--- src/rtl/chunked_adder.sv ---
`default_nettype none
// ============================================================================
// Module      : chunked_adder
// Description : Multi-cycle add/subtract unit processing CHUNK bits per clock.
// Revision    : 1.0 - initial release
// ============================================================================
module chunked_adder #(
    parameter int WIDTH = 32,
    parameter int CHUNK = 8
) (
    input  logic             clk,
    input  logic             rst,
    input  logic             start,
    input  logic             sub,
    input  logic [WIDTH-1:0] a,
    input  logic [WIDTH-1:0] b,
    input  logic             cin,
    output logic             busy,
    output logic             done,
    output logic [WIDTH-1:0] sum,
    output logic             cout,
    output logic             ovf
);

    localparam int NCH = WIDTH / CHUNK;
    localparam int IW  = (NCH > 1) ? $clog2(NCH) : 1;
    localparam logic [IW-1:0] LAST_IDX = IW'(NCH - 1);

    typedef enum logic [1:0] {
        ST_IDLE = 2'd0,
        ST_RUN  = 2'd1,
        ST_DONE = 2'd2
    } state_t;

    state_t           state_q, state_d;
    logic [WIDTH-1:0] a_q, a_d;
    logic [WIDTH-1:0] b_q, b_d;
    logic [WIDTH-1:0] part_q, part_d;
    logic [WIDTH-1:0] sum_q, sum_d;
    logic             carry_q, carry_d;
    logic             cout_q, cout_d;
    logic             ovf_q, ovf_d;
    logic [IW-1:0]    idx_q, idx_d;

    logic [CHUNK:0]   w_chunk;
    logic [WIDTH-1:0] w_part_shift;

    // Operands shift right each cycle, so the active chunk is always the low one.
    assign w_chunk = {1'b0, a_q[CHUNK-1:0]} + {1'b0, b_q[CHUNK-1:0]}
                   + {{CHUNK{1'b0}}, carry_q};

    generate
        if (NCH == 1) begin : g_single
            assign w_part_shift = w_chunk[CHUNK-1:0];
        end else begin : g_multi
            assign w_part_shift = {w_chunk[CHUNK-1:0], part_q[WIDTH-1:CHUNK]};
        end
    endgenerate

    always_comb begin
        state_d = state_q;
        a_d     = a_q;
        b_d     = b_q;
        part_d  = part_q;
        sum_d   = sum_q;
        carry_d = carry_q;
        cout_d  = cout_q;
        ovf_d   = ovf_q;
        idx_d   = idx_q;
        case (state_q)
            ST_IDLE, ST_DONE: begin
                state_d = ST_IDLE;
                if (start) begin
                    a_d     = a;
                    b_d     = b ^ {WIDTH{sub}};
                    carry_d = sub ? 1'b1 : cin;
                    idx_d   = '0;
                    part_d  = '0;
                    state_d = ST_RUN;
                end
            end
            ST_RUN: begin
                a_d     = a_q >> CHUNK;
                b_d     = b_q >> CHUNK;
                carry_d = w_chunk[CHUNK];
                part_d  = w_part_shift;
                idx_d   = idx_q + IW'(1);
                if (idx_q == LAST_IDX) begin
                    // Low chunk now holds the original MSBs of both operands.
                    state_d = ST_DONE;
                    sum_d   = w_part_shift;
                    cout_d  = w_chunk[CHUNK];
                    ovf_d   = (a_q[CHUNK-1] == b_q[CHUNK-1]) &&
                              (w_chunk[CHUNK-1] != a_q[CHUNK-1]);
                end
            end
            default: state_d = ST_IDLE;
        endcase
    end

    always_ff @(posedge clk) begin
        if (rst) begin
            state_q <= ST_IDLE;
            a_q     <= '0;
            b_q     <= '0;
            part_q  <= '0;
            sum_q   <= '0;
            carry_q <= 1'b0;
            cout_q  <= 1'b0;
            ovf_q   <= 1'b0;
            idx_q   <= '0;
        end else begin
            state_q <= state_d;
            a_q     <= a_d;
            b_q     <= b_d;
            part_q  <= part_d;
            sum_q   <= sum_d;
            carry_q <= carry_d;
            cout_q  <= cout_d;
            ovf_q   <= ovf_d;
            idx_q   <= idx_d;
        end
    end

    assign busy = (state_q == ST_RUN);
    assign done = (state_q == ST_DONE);
    assign sum  = sum_q;
    assign cout = cout_q;
    assign ovf  = ovf_q;

endmodule
`default_nettype wire

--- config.mk ---
export PLATFORM = ihp-sg13g2
export DESIGN_NAME = chunked_adder
export DESIGN_NICKNAME = d
export VERILOG_FILES = /design/src/rtl/chunked_adder.sv
export SDC_FILE = /design/constraint.sdc
export NUM_CORES = 1
export LEC_CHECK = 0
export ABC_CLOCK_PERIOD_IN_PS = 1300
export BUFFER_PORTS_ARGS = -buffer_cell sg13g2_buf_2
export CAP_MARGIN = 20
export CORE_ASPECT_RATIO = 2
export CORE_UTILIZATION = 44
export DETAILED_ROUTE_END_ITERATION = 8
export GPL_ROUTABILITY_DRIVEN = 0
export HOLD_SLACK_MARGIN = 0.02
export PLACE_DENSITY = 0.73
export SETUP_SLACK_MARGIN = 0.15
export SLEW_MARGIN = 10
export SYNTH_ARGS = -nofsm -noshare
export SYNTH_HDL_FRONTEND = slang
export SYNTH_SLANG_ARGS = --single-unit
--- constraint.sdc ---
create_clock -name clk -period 1.3 [get_ports clk]
set_input_delay 0.13 -clock clk [delete_from_list [all_inputs] [get_ports clk]]
set_output_delay 0.13 -clock clk [all_outputs]
set_load 0.02 [all_outputs]
==> impl_metrics.yaml, run 1 <==
setup_path:
  cpMaxStageDelayCell: "dfrbpq_1"
  cp.required_ps: 1540
  worst_path_most_repeated_cell: "o21ai_1"
  path_delay_family: "compound AO/OA/AOI/OAI gates"
  crit_fanout: 4
  path_class: "flip-flop to flip-flop"
  slowest_delay_ps: 210
  arrival_ps: 1530
  cp_cell_sequence: "buf_1 > nor2_2 > a21o_1 > a221oi_1 > buf_2 > o21ai_1 > and3_1 > o21ai_1 > a21oi_1"
  critPathBufInv: 2
  endpoint_kind: "flip-flop"
  startpoint_type: "flip-flop"
power_and_ir_drop:
  finalPower_mw: 11.5
  p_sw_share_pct: 16.9
  power.switching_mw: 1.94
  power.internal_mw: 9.53
  clockPowerShare_pct: 44.5
  peakVddDrop_v: 0.0165
  powerDensity_nw_per_um2: 741
  combinationalPowerShare_pct: 6.9
  sequentialPowerShare_pct: 48.6
  p_leak_nw: 642
floorplan:
  num_rows: 58
  core-area_um2: 24100
  die_w_um: 146
  ioPinCount: 105
  die_area_um2: 37300
  n_tap_cell: 0
  start_util_pct: 44.6
  die_y_um: 256
place:
  numPortBuffers: 104
  dpl.hpwl_um: 17400
  dp_cells: 904
logic_synthesis:
  synth_area_um2: 10800
  yosys.area_share.simple_pct: 14.3
  synth_seq_cells: 127
  synthCells: 619
  synthMuxAreaShare_pct: 0.169
  synth_flop_cell: "dfrbpq_1"
  yosysTopAreaCell: "dfrbpq_1"
  synth_comb_area_leader: "compound AO/OA/AOI/OAI gates"
  yosysMostFrequentCell: "dfrbpq_1"
  synth-seq-area-share_pct: 57.9
  synth-xor-area-share_pct: 6.21
  synth_top_area_share_pct: 57.9
  synth.distinct_cells: 29
  synth-compound-area-share_pct: 17.4
  synth_commonest_cells: "dfrbpq_1, nand2_1, a22oi_1"
  avgSynthCellArea_um2: 17.4
  ys_warn_count: 1
  synthTopCellsByArea: "dfrbpq_1, a22oi_1, nand2_1"
global_routing:
  grt_pass1_wl_um: 36200
  antenna_found_initial: 0
  grt_max_degree: 17
  grt_pass1_vias: 5530
  overflow: 0
  grt_usage_pct: 8.59
timing:
  rsz0062_at_grt: "yes"
  drv_slew: 0
  fin_crit_ps: 1290
  fin_setup_tns_ps: 0
  clock_skew_ps: 7.91
  setup_violations: 0
  slew_headroom_pct: 90.8
  fmax_mhz: 773
  worstMarginPinSlew_ps: 230
  finalHoldViolations: 0
  drv_fanout: 1
  period_share_pct: 99.5
cells_and_area:
  antenna_cells: 0
  area.growth.synth_to_final_pct: 43.9
  fill_cells: 1232
  fin_cells: 998
  drive_above_1_share_pct: 21.1
  layout.nets: 1066
routing:
  wl_per_cell_um: 23.2
  firstDrtPassIters: 4
  wl_metal3_um: 8610
  drt_iter0_drc: 274
  antenna_left: 0
  viasPerCell: 5.34
  highest_layer: "Metal4"
  num_vias: 5325
  route.metal4.wl_um: 1290
  drc: 0
  drt-total-wl_um: 23100
  wirelength_metal2_um: 13200
run_status:
  outcome: "finished, violations left"
  violations: "max-fanout violations"
cts:
  cts_made_buffers: 49
  cts.sinks: 127
  clk_latency_ps: 360
  htreeDepth: 5
  clockBufferDepth: 3
  root_buffer: "buf_8"
  clk_pin_slew_worst_paths_ps: 20
  cts_tree: "built"
flow_run:
  max_cap_violations: 0
min_path:
  hold_class: "primary input to flip-flop"
final timing paths:
check | from | endpoint | slack (ps) | cells past startpoint
hold / removal | a[2] | a_q[2] | 40 | 3
hold reg to reg | a_q[14] | a_q[14] | 290 | 2
setup / recovery | b_q[3] | sum[30] | 7 | 9
setup reg to reg | b_q[3] | sum[30] | 7 | 9
state kept, by name, summed over array words and instances (netlist names):
| register | cells |
|---|---|
| b_q | 32 |
| state_q | 2 |
| ovf | 1 |
| idx_q | 2 |
| part_q | 24 |
| carry_q | 1 |
| sum | 32 |
| cout | 1 |
| a_q | 32 |
cells in the final DEF (no fill, tap or decap):
master           n
a221oi_1         2
mux2_1           1
nand3_1          5
nor3_1           3
buf_4            3
tiehi          127
nor2_1          55
a21oi_2          4
dfrbpq_1       123
dlygate4sd3_1   36
nand2b_2         1
and4_1           1
nand2_2          3
nor2_2           3
and4_2           1
buf_2          131
nand4_1          3
and3_1           1
buf_8           40
or4_1            2
dfrbpq_2         4
xor2_1          35
inv_1            6
and2_1           3
nand2b_1         2
or2_1            1
a21o_1           3
xnor2_1         11
a22oi_1         89
nor2b_1          2
or2_2            1
or3_2            1
buf_1           77
a21oi_1         82
nand3b_1         1
inv_2            1
o21ai_1          6
buf_16          18
nand2_1        110
cells by family (layout without fill, tap and decap cells):
| group | count (synthesis) | after routing |
|---|---|---|
| AO/OA/AOI/OAI | 186 | 186 |
| XOR/XNOR | 46 | 46 |
| buffers and inverters | 59 | 312 |
| flip-flops | 127 | 127 |
| multiplexers | 1 | 1 |
| other | 1 | 127 |
| AND/OR/NAND/NOR | 199 | 199 |
worst min-delay path, delay by kind of cell:
family | cells | cell delay, ps
AOI/OAI and AO/OA | 2 | 140
buffers and inverters | 1 | 50
metal layers:
metal	global-route usage [%]	vias to the layer above
Metal4	0.374	0
Metal2	24.7	2333
Metal3	11.1	101
Metal1	-	2891
Metal5	0	-
power groups by stage:
stage | sequential (mW) | combinational [mW] | clock, mW
CTS | 5.57 | 0.742 | 5.14
global placement | 5.61 | 0.658 | 0
detailed placement | 5.61 | 0.670 | 0
floorplan | 5.59 | 0.411 | 0
finish | 5.58 | 0.793 | 5.10
global route | 5.59 | 0.877 | 5.35
repair_timing:
item	in CTS	in global routing
setup buffers	3	3
endpoints found under the hold margin	36	0
pin swaps	6	11
gates resized for setup	1	36
cloned	0	0
hold buffers	36	0
endpoints found under the setup margin	38	88
per-stage QoR:
stage / utilization (%) / cell area (um2) / hold WS (ps) / setup slack [ps]
CTS: 63.4 / 15300 / 20.6 / 18.3
global route: 64.2 / 15500 / 27.1 / -65.9
global placement: 54.5 / 13100 / 285 / 12.6
finish: 64.2 / 15500 / 35.5 / 6.74
floorplan: - / 11700 / 258 / 56.4
detailed placement: 54.5 / 13100 / 288 / -8.55
final cells by class:
cell class	count	area (um2)	area share [%]
clock buffers	51	1520	9.81
inverters	6	34.5	0.223
tie cells	127	922	5.96
clock inverters	1	5.44	0.0352
flip-flops and latches	127	6230	40.3
repair buffers	254	2620	16.9
multi-input cells	432	4140	26.8
Power figures use the tool's default switching activity.
==> run 2, diff against run 1 <==
- ABC_CLOCK_PERIOD_IN_PS: 1300 -> 1700
- PLACE_DENSITY: 0.73 -> 0.7
- clock period: 1.3 -> 1.7 ns (I/O delays scaled with it)
==> run 2 against run 1 <==
Compared with the run above: the flow still finishes with violations (max-fanout violations); worst setup slack improved by 350 ps; die area unchanged; flip-flop and latch count unchanged; critical path depth decreased by 1; critical endpoint is now sum[31]; routed wire length decreased by 2.3%; clock skew increased by 1.6 ps; register-to-register slack improved by 350 ps; cell count decreased by 3.9%; highest routed layer unchanged; sequential share of layout area increased by 1.7 points; final area decreased by 4.3%; core utilization decreased by 2.7 points; count of clock-buffer cells in the layout decreased by 2.
==> impl_metrics.yaml, run 2 (synthesis results as in run 1) <==
cts:
  root_buffer: "buf_8"
  clk_latency_ps: 370
  htreeDepth: 5
  cts_made_buffers: 49
  cts_tree: "built"
  cts.sinks: 127
  cts_resized: 0
  clk_pin_slew_worst_paths_ps: 20
  clockBufferDepth: 3
routing:
  drt-total-wl_um: 22600
  drc: 0
  firstDrtPassIters: 4
  viasPerCell: 5.61
  antenna_left: 0
  drt_iter0_drc: 355
  wl_per_cell_um: 23.6
  num_vias: 5382
timing:
  setup_violations: 0
  period_share_pct: 79.0
  clock_skew_ps: 9.51
  finalHoldViolations: 0
  slew_headroom_pct: 89.8
  drv_slew: 0
  fin_setup_tns_ps: 0
  drv_fanout: 1
  fin_crit_ps: 1340
  worstMarginPinSlew_ps: 255
  setup_ws_ps: 358
  fmax_mhz: 745
  rsz0062_at_grt: "no"
setup_path:
  crit_fanout: 4
  cp.required_ps: 1920
  startpoint_type: "flip-flop"
  rrSetupSlack_ps: 360
  r2r_cells: 8
  path_class: "flip-flop to flip-flop"
  arrival_ps: 1570
  endpoint_kind: "flip-flop"
flow_run:
  max_cap_violations: 0
cells_and_area:
  final_cell_mix: "dfrbpq_1, tiehi, nand2_1, buf_2, a22oi_1"
  fill_cells: 1243
  drive_above_1_share_pct: 17.1
  antenna_cells: 0
  layout.nets: 1029
  area.growth.synth_to_final_pct: 37.8
global_routing:
  grt_pass1_vias: 5446
  grt_usage_pct: 8.44
  grt_pass1_wl_um: 35600
  grt_max_degree: 17
  overflow: 0
  antenna_found_initial: 0
min_path:
  min_path_cells: 4
  hold_class: "primary input to flip-flop"
place:
  dpl.hpwl_um: 17300
  dp_slack_ps: 261
  numPortBuffers: 104
floorplan:
  core-area_um2: 24100
  num_rows: 58
  die_w_um: 146
  die_area_um2: 37300
  die_y_um: 256
  ioPinCount: 105
  n_tap_cell: 0
  start_util_pct: 44.6
run_status:
  outcome: "finished, violations left"
  violations: "max-fanout violations"
power_and_ir_drop:
  peakVddDrop_v: 0.0147
  powerDensity_nw_per_um2: 587
  p_leak_nw: 677
  finalPower_mw: 8.69
[run 2: changes by cell type in the layout (fill, tap and decap cells not counted), sizes merged]
| cell | previous run | this run |
|---|---|---|
| dlygate4sd3 | 36 | 26 |
| buf | 269 | 240 |
[run 2: where the power goes]
group / internal [mW] / switching, mW / total (mW)
Clock: 2.78 / 1.11 / 3.89
Combinational: 0.222 / 0.308 / 0.530
Sequential: 4.21 / 0.0595 / 4.27
Total: 7.21 / 1.47 / 8.69
[run 2: per-layer routing]
metal,GRT usage [%],part of all wire [%],routed length [um],vias up
Metal1,-,-,-,2821
Metal2,24.5,57,12800,2382
Metal3,10.9,38,8580,179
Metal4,0.162,5.2,1180,0
Metal5,0,0,0,-
[run 2: per-stage QoR]
stage	area [um2]	util, %	instances	hold WS (ps)
global placement	12900	53.4	881	283
global route	14800	61.5	959	23.9
finish	14800	61.5	959	52.7
detailed placement	12900	53.4	881	289
CTS	14800	61.4	957	35.4
floorplan	11700	-	745	274
[run 2: path summary, 6_finish.rpt]
| check | from | to |
|---|---|---|
| worst min register to register | part_q[10] | sum[2] |
| worst min-delay path | b[31] | b_q[31] |
| worst max-delay path | carry_q | sum[31] |
| worst max register to register | carry_q | sum[31] |
[run 2: repair_timing]
| item | CTS | global route |
|---|---|---|
| endpoints found under the setup margin | 0 | 3 |
| hold buffers | 26 | 0 |
| hold endpoints to repair | 26 | 0 |
| setup buffers | 0 | 2 |
[run 2: layout make-up]
cell class | count | area, um2 | area share [%]
flip-flops and latches | 127 | 6220 | 42.0
tie cells | 127 | 922 | 6.22
repair buffers | 217 | 2030 | 13.7
inverters | 6 | 32.7 | 0.220
clock buffers | 49 | 1500 | 10.2
multi-input cells | 432 | 4100 | 27.7
clock inverters | 1 | 5.44 | 0.0367
[run 2: worst max-delay path, cell delays in order, from the launching register on]
cell and delay (ps):
dfrbpq_1 220, a21oi_2 80, or3_2 210, a221oi_1 170, buf_2 130, a22oi_1 120
xnor2_1 130, nor2_1 60, nor3_1 90
==> run 3, diff against run 2 <==
- ABC_AREA: not set -> 1
- ABC_CLOCK_PERIOD_IN_PS: 1700 -> 1300
- clock period: 1.7 -> 1.3 ns (I/O delays scaled with it)
==> run 3 against run 2 <==
Compared with the run above: the flow still finishes with violations (max-fanout violations); sequential share of layout area down 2.4 points; routed wire length rose by 6.7%; synthesized cell count rose by 0.48%; via count is 0.95% higher; non-clock buffer count increased by 46; synthesized area barely moved; worst setup slack lost 340 ps; global-route usage rose by 0.32 points; largest cell class unchanged; hold slack lost 4.7 ps; power rose by 36%; fmax grew 4.3%; final area is 6.2% higher.
==> impl_metrics.yaml, run 3 <==
run_status:
  outcome: "finished, violations left"
  violations: "max-fanout violations"
logic_synthesis:
  yosys.area_share.simple_pct: 14.5
  synth-seq-area-share_pct: 57.9
  synthMuxAreaShare_pct: 0
  synth_seq_cells: 127
  synth-compound-area-share_pct: 18.3
  synth_comb_area_leader: "compound AO/OA/AOI/OAI gates"
  synth_top_area_share_pct: 57.9
  yosysTopAreaCell: "dfrbpq_1"
  ys_warn_count: 1
  yosysMostFrequentCell: "dfrbpq_1"
  avgSynthCellArea_um2: 17.3
  synth_area_um2: 10700
  synth-xor-area-share_pct: 3.51
  synthCells: 622
  synthTopCellsByArea: "dfrbpq_1, a221oi_1, a21oi_1"
  synth.distinct_cells: 24
  synth_commonest_cells: "dfrbpq_1, nor2_1, nand2_1"
  synth_flop_cell: "dfrbpq_1"
setup_path:
  cp.required_ps: 1530
  worstSetupStartpoint: "a_q[0]"
  r2r_start: "a_q[0]"
  endpoint_kind: "flip-flop"
  rrSetupSlack_ps: 10
  r2r_cells: 16
  startpoint_type: "flip-flop"
  crit_fanout: 3
  path_class: "flip-flop to flip-flop"
  worst_path_most_repeated_cell: "nand2_2"
  cp_cell_sequence: "nor2_2 > o21ai_1 > nand2_2 > nand2_2 > nand2_2 > nand2_2 > nand2_2 > nand2_2 > nand2_2 > nand2_2 > nand2_2 > nand2_2 > nand2_2 > nand3_1 > nand3_1 > a21oi_2"
  slowest_delay_ps: 190
  r2r-end: "ovf"
  cpMaxStageDelayCell: "dfrbpq_2"
  arrival_ps: 1520
floorplan:
  ioPinCount: 105
  core-area_um2: 24100
  die_w_um: 146
  n_tap_cell: 0
  start_util_pct: 44.6
  num_rows: 58
  die_area_um2: 37200
  die_y_um: 256
routing:
  drt_iter0_drc: 345
  wl_metal3_um: 9160
  antenna_left: 0
  drc: 0
  viasPerCell: 5.37
  wirelength_metal2_um: 13600
  wl_per_cell_um: 23.8
  num_vias: 5433
  firstDrtPassIters: 4
  route.metal4.wl_um: 1360
  drt-total-wl_um: 24100
global_routing:
  grt_pass1_wl_um: 36300
  antenna_found_initial: 0
  overflow: 0
  grt_pass1_vias: 5418
  grt_usage_pct: 8.76
  grt_max_degree: 17
cells_and_area:
  final_common_cell: "tiehi"
  fill_cells: 1178
  area.growth.synth_to_final_pct: 46.4
  final_area_um2: 15700
  antenna_cells: 0
  layout.nets: 1081
  multiInputGateArea_um2: 3940
  ff_latch_area_um2: 6230
  fin_cells: 1012
  drive_above_1_share_pct: 21.7
  final_cell_mix: "tiehi, dfrbpq_1, buf_2, buf_1, nor2_1"
power_and_ir_drop:
  power.internal_mw: 9.71
  powerDensity_nw_per_um2: 752
  power.switching_mw: 2.10
  sequentialPowerShare_pct: 47.8
  clockPowerShare_pct: 43.3
  p_sw_share_pct: 17.8
  p_leak_nw: 642
  combinationalPowerShare_pct: 8.9
  peakVddDrop_v: 0.00942
cts:
  clk_latency_ps: 370
  cts_tree: "built"
  clk_pin_slew_worst_paths_ps: 20
  root_buffer: "buf_8"
  clockBufferDepth: 3
  htreeDepth: 5
  cts_made_buffers: 49
  cts.sinks: 127
place:
  placed_cell_area_um2: 12900
  dpl.hpwl_um: 17600
  dp_cells: 892
  dp_slack_ps: 18.8
  numPortBuffers: 104
timing:
  fin_crit_ps: 1290
  period_share_pct: 99.0
  clock_skew_ps: 17.4
  drv_slew: 0
  rsz0062_at_grt: "yes"
  fin_hold_ws_ps: 47.9
  slew_headroom_pct: 91.6
  finalHoldViolations: 0
  worstMarginPinSlew_ps: 211
  fin_setup_tns_ps: 0
  drv_fanout: 1
  setup_violations: 0
  setup_ws_ps: 13.1
  fmax_mhz: 777
min_path:
  hold_class: "primary input to flip-flop"
  min_path_cells: 4
  min-delay-start: "b[20]"
  hold_path_end: "b_q[20]"
flow_run:
  max_cap_violations: 0
run 3: power by group through the flow:
stage               registers [mW]  clock network (mW)  logic (mW)
floorplan                     5.68                   0       0.498
CTS                           5.65                5.16       0.950
global route                  5.67                5.39        1.15
global placement              5.69                   0       0.821
finish                        5.65                5.12        1.05
detailed placement            5.69                   0       0.828
run 3: logic make-up (layout without fill, tap and decap cells):
family / Yosys count / count (layout)
DFF: 127 / 127
buffers and inverters: 88 / 352
AOI/OAI and AO/OA: 185 / 185
and+or+nand+nor: 195 / 195
xor gates and xnor gates: 26 / 26
other: 1 / 127
run 3: worst max-delay path by stage:
stage                    to  slack, ps  cells after the start
global route        carry_q       -110                     16
global placement        ovf         50                     16
detailed placement  carry_q         20                     16
finish                  ovf         10                     16
CTS                 carry_q         40                     16
floorplan               ovf        100                     16
run 3: layer usage:
metal,share of wire [%],track usage (%),vias up
Metal1,-,-,2894
Metal2,56,25.1,2416
Metal3,38,11.7,123
Metal4,5.6,0,0
Metal5,0,0,-
run 3: metrics by stage:
stage,utilization (%),total power [mW]
3_3_place_gp,53.7,6.51
2_1_floorplan,-,6.18
6_report,65.3,11.8
4_1_cts,63.8,11.8
5_1_grt,65.3,12.2
3_5_place_dp,53.7,6.52
run 3: worst max-delay path, delay by kind of cell (launching register included):
| kind | cells | cell delay (ps) |
|---|---|---|
| simple gates | 14 | 740 |
| compound gates | 2 | 210 |
| flops | 1 | 190 |
run 3: area by class of cell:
type                       instances  share of cell area [%]
sequential                       127                    39.6
multi-input combinational        406                    25.1
timing repair buffer             263                    18.4
clock buffer                      50                    9.61
tie                              127                    5.86
inverter                          38                    1.38
clock inverter                     1                  0.0346
run 3: what timing repair did:
action	in CTS	in global routing
cloned	0	0
hold endpoints to repair	48	1
hold buffers	48	1
gates resized for setup	22	33
pin swaps	4	11
setup buffers	8	12
endpoints found under the setup margin	93	64
